File: config.mk
export PLATFORM = asap7
export DESIGN_NAME = pipe_scoreboard
export DESIGN_NICKNAME = d
export VERILOG_FILES = /design/src/rtl/pipe_scoreboard.sv
export SDC_FILE = /design/constraint.sdc
export NUM_CORES = 1
export LEC_CHECK = 0
export ABC_CLOCK_PERIOD_IN_PS = 390
export BUFFER_PORTS_ARGS = -buffer_cell BUFx2_ASAP7_75t_R
export CAP_MARGIN = 0
export CORE_ASPECT_RATIO = 1.75
export CORE_UTILIZATION = 30
export CORNER = TC
export CTS_BUF_LIST = BUFx4_ASAP7_75t_R
export DETAILED_ROUTE_END_ITERATION = 12
export PLACE_DENSITY = 0.54
export SETUP_SLACK_MARGIN = 15.0
export SLEW_MARGIN = 20
export SYNTH_ARGS = -nofsm -noshare
export SYNTH_HDL_FRONTEND = slang
export SYNTH_SLANG_ARGS = --single-unit
File: constraint.sdc
# times in ps, capacitances in fF
create_clock -name clk -period 390 [get_ports clk]
set_input_delay 19.5 -clock clk [delete_from_list [all_inputs] [get_ports clk]]
set_output_delay 19.5 -clock clk [all_outputs]
set_load 2 [all_outputs]
File: src/rtl/pipe_scoreboard.sv
// pipe_scoreboard: in-flight register-write scoreboard for issue control.
// Ports: clk/nreset; issue_* request from decode; flush from branch unit;
//   stall/issue_fire/fwd_sel1/fwd_sel2 back to decode; wb_valid/wb_rd,
//   busy_mask and a saturating stall_count for observation.
module pipe_scoreboard #(
    parameter int REG_AW     = 4,
    parameter int DEPTH      = 3,
    parameter int LOAD_STAGE = 2,
    localparam int SW        = $clog2(DEPTH + 1)
) (
    input  logic                 clk,
    input  logic                 nreset,
    input  logic                 issue_valid,
    input  logic                 use_rs1,
    input  logic                 use_rs2,
    input  logic [REG_AW-1:0]    issue_rs1,
    input  logic [REG_AW-1:0]    issue_rs2,
    input  logic                 issue_wr,
    input  logic [REG_AW-1:0]    issue_rd,
    input  logic                 issue_is_load,
    input  logic                 flush,
    output logic                 stall,
    output logic                 issue_fire,
    output logic [SW-1:0]        fwd_sel1,
    output logic [SW-1:0]        fwd_sel2,
    output logic                 wb_valid,
    output logic [REG_AW-1:0]    wb_rd,
    output logic [2**REG_AW-1:0] busy_mask,
    output logic [15:0]          stall_count
);

    typedef struct packed {
        logic              valid;
        logic              wr;
        logic [REG_AW-1:0] rd;
        logic              is_load;
    } ent_t;

    typedef struct packed {
        logic          haz;
        logic [SW-1:0] sel;
    } look_t;

    ent_t [DEPTH-1:0] ent;
    look_t            look1;
    look_t            look2;

    // Scan oldest to youngest so the youngest producer overwrites the result.
    function automatic look_t lookup(
        input ent_t [DEPTH-1:0] e,
        input logic              use_rs,
        input logic [REG_AW-1:0] rs
    );
        look_t r;
        r = '0;
        for (int k = DEPTH - 1; k >= 0; k--) begin
            if (e[k].valid && e[k].wr && e[k].rd == rs) begin
                r.haz = e[k].is_load && (k < LOAD_STAGE);
                r.sel = SW'(k + 1);
            end
        end
        if (!use_rs) begin
            r = '0;
        end
        return r;
    endfunction

    always_comb begin
        look1      = lookup(ent, use_rs1, issue_rs1);
        look2      = lookup(ent, use_rs2, issue_rs2);
        stall      = issue_valid & ~flush & (look1.haz | look2.haz);
        issue_fire = issue_valid & ~stall & ~flush;
        fwd_sel1   = issue_fire ? look1.sel : '0;
        fwd_sel2   = issue_fire ? look2.sel : '0;
    end

    always_comb begin
        busy_mask = '0;
        for (int k = 0; k < DEPTH; k++) begin
            if (ent[k].valid && ent[k].wr) begin
                busy_mask[ent[k].rd] = 1'b1;
            end
        end
    end

    assign wb_valid = ent[DEPTH-1].valid & ent[DEPTH-1].wr;
    assign wb_rd    = wb_valid ? ent[DEPTH-1].rd : '0;

    // A flush kills only the youngest entry, on its way into stage 1.
    always_ff @(posedge clk or negedge nreset) begin
        if (!nreset) begin
            ent         <= '0;
            stall_count <= '0;
        end else begin
            if (issue_fire) begin
                ent[0] <= ent_t'{1'b1, issue_wr, issue_rd, issue_is_load};
            end else begin
                ent[0] <= '0;
            end
            for (int k = 1; k < DEPTH; k++) begin
                if (k == 1 && flush) begin
                    ent[k] <= '0;
                end else begin
                    ent[k] <= ent[k-1];
                end
            end
            if (stall && stall_count != 16'hFFFF) begin
                stall_count <= stall_count + 16'd1;
            end
        end
    end

endmodule

==> results.sh, run 1 <==
export IMPL_yosys_area_top_type_share_pct=36.0
export IMPL_rsz0062_at_grt="true"
export IMPL_vias_per_cell=5.79
export IMPL_ys_types=40
export IMPL_port_buffers=62
export IMPL_end_kind="output port"
export IMPL_synth_warnings=1
export IMPL_maxClockFrequency_ghz=2.55
export IMPL_violations="setup timing"
export IMPL_post_route_min_period_ps=392
export IMPL_io_pins=63
export IMPL_area_growth_pct=34.2
export IMPL_dr_first_iter_drc_count=96
export IMPL_firstDrtPassIters=4
export IMPL_netlist_top_cell_by_area="DFFASRHQNx1"
export IMPL_mostFrequentLayoutCells="BUFx2, INVx1, DFFASRHQNx1, TIEHIx1, BUFx3"
export IMPL_grt_ovfl_total=0
export IMPL_cts_path_max_buffers=2
export IMPL_grt_pass1_vias=2938
export IMPL_wl_m3_microns=528
export IMPL_die_height_microns=16.9
export IMPL_rows=54
export IMPL_grt_use_total_pct=6.41
export IMPL_grt_pass1_wl_microns=1440
export IMPL_post_drt_wl_per_cell_microns=1.83
export IMPL_wl_m4_microns=71
export IMPL_die_area_sq_um=177
export IMPL_finalMaxSlewViolations=0
export IMPL_p_per_area_nw_per_um2=3650
export IMPL_nets=423
export IMPL_dp_hpwl_microns=726
export IMPL_dpl_instance_area_sq_um=46.2
export IMPL_synth_seq_area_share_pct=36.0
export IMPL_cts_tree="built"
export IMPL_worstPathRequired_ps=371
export IMPL_chipWidth_microns=10.5
export IMPL_cp_data_arrival_time_ps=372
export IMPL_cts_sinks=36
export IMPL_syn_inst=271
export IMPL_slew_headroom_pct=46.0
export IMPL_clockRootBuffer="BUFx4"
export IMPL_utilization_pct=41.5
export IMPL_fillers=669
export IMPL_cp_max_fo=8
export IMPL_cap_violations=0
export IMPL_stdcell_count=512
export IMPL_worstMarginPinSlew_ps=173
export IMPL_finalClockSkew_ps=2.91
export IMPL_vias=2965
export IMPL_cp_start_kind="flip-flop"
export IMPL_post_place_cells=469
export IMPL_cts_max_level=2
export IMPL_grt_start_max_net_pins=37
export IMPL_period_share_pct=100
export IMPL_yosys_top_cells_area="DFFASRHQNx1, XOR2x2, AND2x2"
export IMPL_critPathKind="flip-flop to output port"
export IMPL_diodes=0
export IMPL_clk_latency_ps=56
export IMPL_synth_area_per_cell_sq_um=0.140
export IMPL_setup_tns_ps=-3.03
export IMPL_antenna_left=0
export IMPL_coreArea_sq_um=123
export IMPL_place_congestion=0.550
export IMPL_ys_ff_latch=36
export IMPL_wl_m2_microns=298
export IMPL_finalSetupViolations=3
export IMPL_drc=0
export IMPL_worst_slack_ps=-1.63
export IMPL_status="complete, but fails checks"
export IMPL_ir_drop_uv=1220
export IMPL_holdWs_ps=6.17
export IMPL_finalInstanceArea_sq_um=50.9
export IMPL_wirelength_microns=938
export IMPL_hold_violations=0
export IMPL_layout_drive_gt1_share_pct=48.5
export IMPL_hp_class="primary input to flip-flop"
export IMPL_syn_cell_area_sq_um=37.9
export IMPL_p_leak_uw=0.0458
export IMPL_layout_commonest_cell="BUFx2"
export IMPL_initial_core_util_pct=30.9
export IMPL_clk_pin_slew_ps=23
export IMPL_cts_buffers=5
[Yosys cell counts (all sizes together)]
cell        n
INV        39
TIEHI       1
AO21       10
XNOR2      18
NOR2       18
OA21        2
OA22        3
DFFASRHQN  36
OR2         3
AND4       15
NAND2       1
OR5         2
AND3       24
AOI21       1
OR4         5
OAI21       2
XOR2       20
AO32        6
AO221       4
AO33        3
OR3         5
BUF        15
AND2       24
AO222       2
AND5        7
AO22        2
AOI22       2
OA211       1
[state kept, by name (all words and copies together), names as in the netlist]
name / flops
stall_count: 16
ent: 20
[through the flow]
stage / setup slack [ps] / total power, uW
finish: -1.63 / 186
floorplan: 57.1 / 108
CTS: -2.33 / 188
global placement: 23.3 / 117
detailed placement: 22.1 / 117
global route: -11.6 / 193
[path summary, 6_finish.rpt]
| check | start | end | slack [ps] | cells after the start |
|---|---|---|---|---|
| worst max register to register | ent[2] | stall_count[12] | 22 | 10 |
| worst max-delay path | ent[2] | fwd_sel1[1] | -2 | 8 |
| worst min-delay path | flush | ent[8] | 6 | 3 |
| max in group asynchronous | nreset | stall_count[3] | 331 | 3 |
| worst min register to register | ent[13] | ent[20] | 51 | 1 |
| min in group asynchronous | nreset | stall_count[14] | 13 | 3 |
[what timing repair did]
action                                  4_1_cts  5_1_grt
setup buffers                                17        3
pin swaps                                     9        2
resized for setup                            12        5
hold buffers                                 14        1
hold endpoints to repair                     49        1
endpoints found under the setup margin        6       10
[cell type report]
cell class | count | area, sq um | share of cell area, %
multi-input cells | 180 | 21.5 | 42.1
flip-flops and latches | 36 | 13.6 | 26.8
repair buffers | 105 | 8.66 | 17.0
well taps | 108 | 3.15 | 6.18
inverters | 39 | 1.71 | 3.35
tie cells | 36 | 1.57 | 3.09
clock buffers | 5 | 0.510 | 1.00
clock inverters | 3 | 0.219 | 0.429
[metal layers]
layer / vias to the layer above / track usage (%) / part of all wire, %
M3: 162 / 15.2 / 56
M5: 0 / 2.37 / 4.3
M7: - / 0 / 0
M4: 34 / 2.10 / 7.6
M6: 0 / 0 / 0
M1: 1145 / - / -
M2: 1624 / 11.1 / 32
[critical path, cell delays in order, from the launching register on]
cell	delay [ps]
DFFASRHQNx1	77
BUFx3	27
NOR2x1	9
OR4x1	42
OA211x2	34
OR4x2	48
NOR2x2	24
AND3x2	33
BUFx3	19
[cell families (layout without fill, tap and decap cells)]
logic type	Yosys count	count (layout)	synth area share (%)
and+or+nand+nor	104	104	26.4
AOI/OAI and AO/OA	38	38	12.2
buffers and inverters	54	152	8.76
xor gates and xnor gates	38	38	16.6
other	1	36	0.115
DFF	36	36	36.0
[report_power, final]
group	leakage (uW)	internal (uW)	total [uW]	switching (uW)
registers	0.00616	78.7	81.6	2.85
logic	0.0388	19.4	39.1	19.7
clock network	0.000827	26.1	65.4	39.3
total	0.0458	124	186	61.8
No activity file was read; power rests on OpenSTA's default activity.
==> inputs of run 2 (changes only) <==
--- a/config.mk
+++ b/config.mk
@@ -5,7 +5,7 @@
 export SDC_FILE = /design/constraint.sdc
 export NUM_CORES = 1
 export LEC_CHECK = 0
-export ABC_CLOCK_PERIOD_IN_PS = 390
+export ABC_CLOCK_PERIOD_IN_PS = 430
 export BUFFER_PORTS_ARGS = -buffer_cell BUFx2_ASAP7_75t_R
 export CAP_MARGIN = 0
 export CORE_ASPECT_RATIO = 1.75
==> constraint.sdc (replaced) <==
# times in ps, capacitances in fF
create_clock -name clk -period 430 [get_ports clk]
set_input_delay 21.5 -clock clk [delete_from_list [all_inputs] [get_ports clk]]
set_output_delay 21.5 -clock clk [all_outputs]
set_load 2 [all_outputs]
==> results.sh, run 2 (synthesized netlist as in run 1, its figures left out) <==
export IMPL_status="finished, final reports clean"
export IMPL_diodes=0
export IMPL_die_height_microns=16.9
export IMPL_hold_violations=0
export IMPL_crit_family="simple AND/OR/NAND/NOR gates"
export IMPL_mostFrequentLayoutCells="BUFx2, INVx1, DFFASRHQNx1, TIEHIx1, AND2x2"
export IMPL_clk_pin_slew_ps=22
export IMPL_crit_buf_inv=3
export IMPL_crit_start="ent[4]"
export IMPL_setup_tns_ps=0
export IMPL_cts_sinks=36
export IMPL_largest_reg_flops=20
export IMPL_wirelength_microns=869
export IMPL_period_share_pct=94.6
export IMPL_crit_path_end="stall"
export IMPL_grt_pass1_vias=2847
export IMPL_maxClockFrequency_ghz=2.46
export IMPL_cts_tree="built"
export IMPL_reg2reg_depth=8
export IMPL_chipWidth_microns=10.5
export IMPL_grt_use_total_pct=6.01
export IMPL_p_leak_uw=0.0422
export IMPL_ir_drop_uv=987
export IMPL_fillers=659
export IMPL_clockRootBuffer="BUFx4"
export IMPL_rsz0062_at_grt="true"
export IMPL_r2r_slack_ps=70
export IMPL_cts_path_max_buffers=2
export IMPL_worstPathRequired_ps=409
export IMPL_r2r_start="ent[1]"
export IMPL_seq_area_sq_um=13.6
export IMPL_hp_class="primary input to async pin"
export IMPL_coreArea_sq_um=123
export IMPL_dp_hpwl_microns=697
export IMPL_firstDrtPassIters=4
export IMPL_place_congestion=0.568
export IMPL_drc=0
export IMPL_post_route_min_period_ps=407
export IMPL_holdWs_ps=2.91
export IMPL_grt_pass1_wl_microns=1370
export IMPL_finalMaxSlewViolations=0
export IMPL_area_growth_pct=29.7
export IMPL_clk_latency_ps=56
export IMPL_wl_m2_microns=298
export IMPL_slew_headroom_pct=47.8
export IMPL_cp_num_cells=8
export IMPL_top_regs="ent x20, stall_count x16"
export IMPL_wl_m3_microns=469
export IMPL_post_drt_wl_per_cell_microns=1.72
export IMPL_rows=54
export IMPL_cap_violations=0
export IMPL_dr_first_iter_drc_count=57
export IMPL_slowest_stage="DFFASRHQNx1"
export IMPL_r2r_end="stall_count[12]"
export IMPL_nets=416
export IMPL_largest_register="ent"
export IMPL_end_kind="output port"
export IMPL_critPathKind="flip-flop to output port"
export IMPL_layout_drive_gt1_share_pct=46.6
export IMPL_vias_per_cell=5.80
export IMPL_cp_data_arrival_time_ps=385
export IMPL_wl_m4_microns=64
export IMPL_io_pins=63
export IMPL_crit_path_max_incr_delay_ps=75
export IMPL_initial_core_util_pct=30.9
export IMPL_cts_max_level=2
export IMPL_antenna_left=0
export IMPL_cp_max_fo=16
export IMPL_grt_ovfl_total=0
export IMPL_cp_start_kind="flip-flop"
export IMPL_finalSetupViolations=0
export IMPL_finalClockSkew_ps=3.16
export IMPL_crit_chain="XNOR2x2 -> OR4x1 -> OA211x2 -> OR4x2 -> BUFx4f -> NAND2x2 -> INVx1 -> BUFx2"
export IMPL_cts_buffers=5
export IMPL_port_buffers=62
export IMPL_vias=2929
export IMPL_layout_commonest_cell="BUFx2"
export IMPL_grt_start_max_net_pins=37
export IMPL_worstMarginPinSlew_ps=167
export IMPL_die_area_sq_um=177
export IMPL_p_per_area_nw_per_um2=3390
export IMPL_multi_input_area_sq_um=20.9
run 2: cell types whose count changed in the layout (fill, tap and decap cells not counted), moves of 3 or more:
cell / change
BUFx3: -5
AND5x1: +3
BUFx6f: -6
BUFx2: +4
AND5x2: -3
run 2: per-stage QoR:
stage	area (sq um)	worst slack [ps]	total power, uW	util, %	cells
2_1_floorplan	39.5	95.1	98.2	-	306
3_3_place_gp	45.8	58.5	106	37.3	464
3_5_place_dp	45.8	57.6	106	37.3	464
4_1_cts	48.8	17.4	168	39.7	500
5_1_grt	49.2	14.8	174	40.1	505
6_report	49.2	23.2	167	40.1	505
run 2: how the worst min path moves through the flow:
stage / end / slack, ps / depth (start not counted) / from
3_5_place_dp: ent[3] / 45 / 2 / issue_rd[2]
6_report: stall_count[15] / 3 / 2 / nreset
2_1_floorplan: ent[0] / 0.3 / 0 / nreset
4_1_cts: ent[2] / 0.9 / 3 / issue_rd[1]
3_3_place_gp: ent[0] / 45 / 2 / issue_is_load
5_1_grt: stall_count[15] / 4 / 2 / nreset
run 2: worst reg2reg max path, stage delays in order (launching register included):
cell and delay [ps]:
DFFASRHQNx1 81, BUFx3 33, XOR2x2 33, AND5x1 41, AND3x1 26, OR4x2 23
BUFx4f 31, AND5x1 51, XNOR2x1 24
run 2: power breakdown:
part | internal, uW | switching [uW] | total [uW]
Sequential | 71.4 | 2.67 | 74.1
Combinational | 17.1 | 17.2 | 34.4
Clock | 23.7 | 34.6 | 58.3
Total | 112 | 54.4 | 167
run 2: final cells by class:
type | instances | area share (%)
multi-input combinational | 180 | 42.5
sequential | 36 | 27.7
timing repair buffer | 98 | 15.2
tap | 108 | 6.40
inverter | 39 | 3.47
tie | 36 | 3.20
clock buffer | 5 | 1.04
clock inverter | 3 | 0.444
run 2: repair_timing:
| action | in CTS | in global routing |
|---|---|---|
| endpoints found under the hold margin | 49 | 1 |
| resized for setup | 0 | 1 |
| endpoints found under the setup margin | 5 | 4 |
| setup buffers | 15 | 4 |
| pin swaps | 0 | 0 |
| hold buffers | 13 | 1 |
run 2: per-layer routing:
layer | GRT usage (%) | part of all wire, % | vias to the layer above
M6 | 0 | 0 | 0
M2 | 11.1 | 34 | 1612
M4 | 1.87 | 7.4 | 28
M5 | 2.23 | 4.3 | 0
M1 | - | - | 1130
M3 | 13.8 | 54 | 159
M7 | 0 | 0 | -
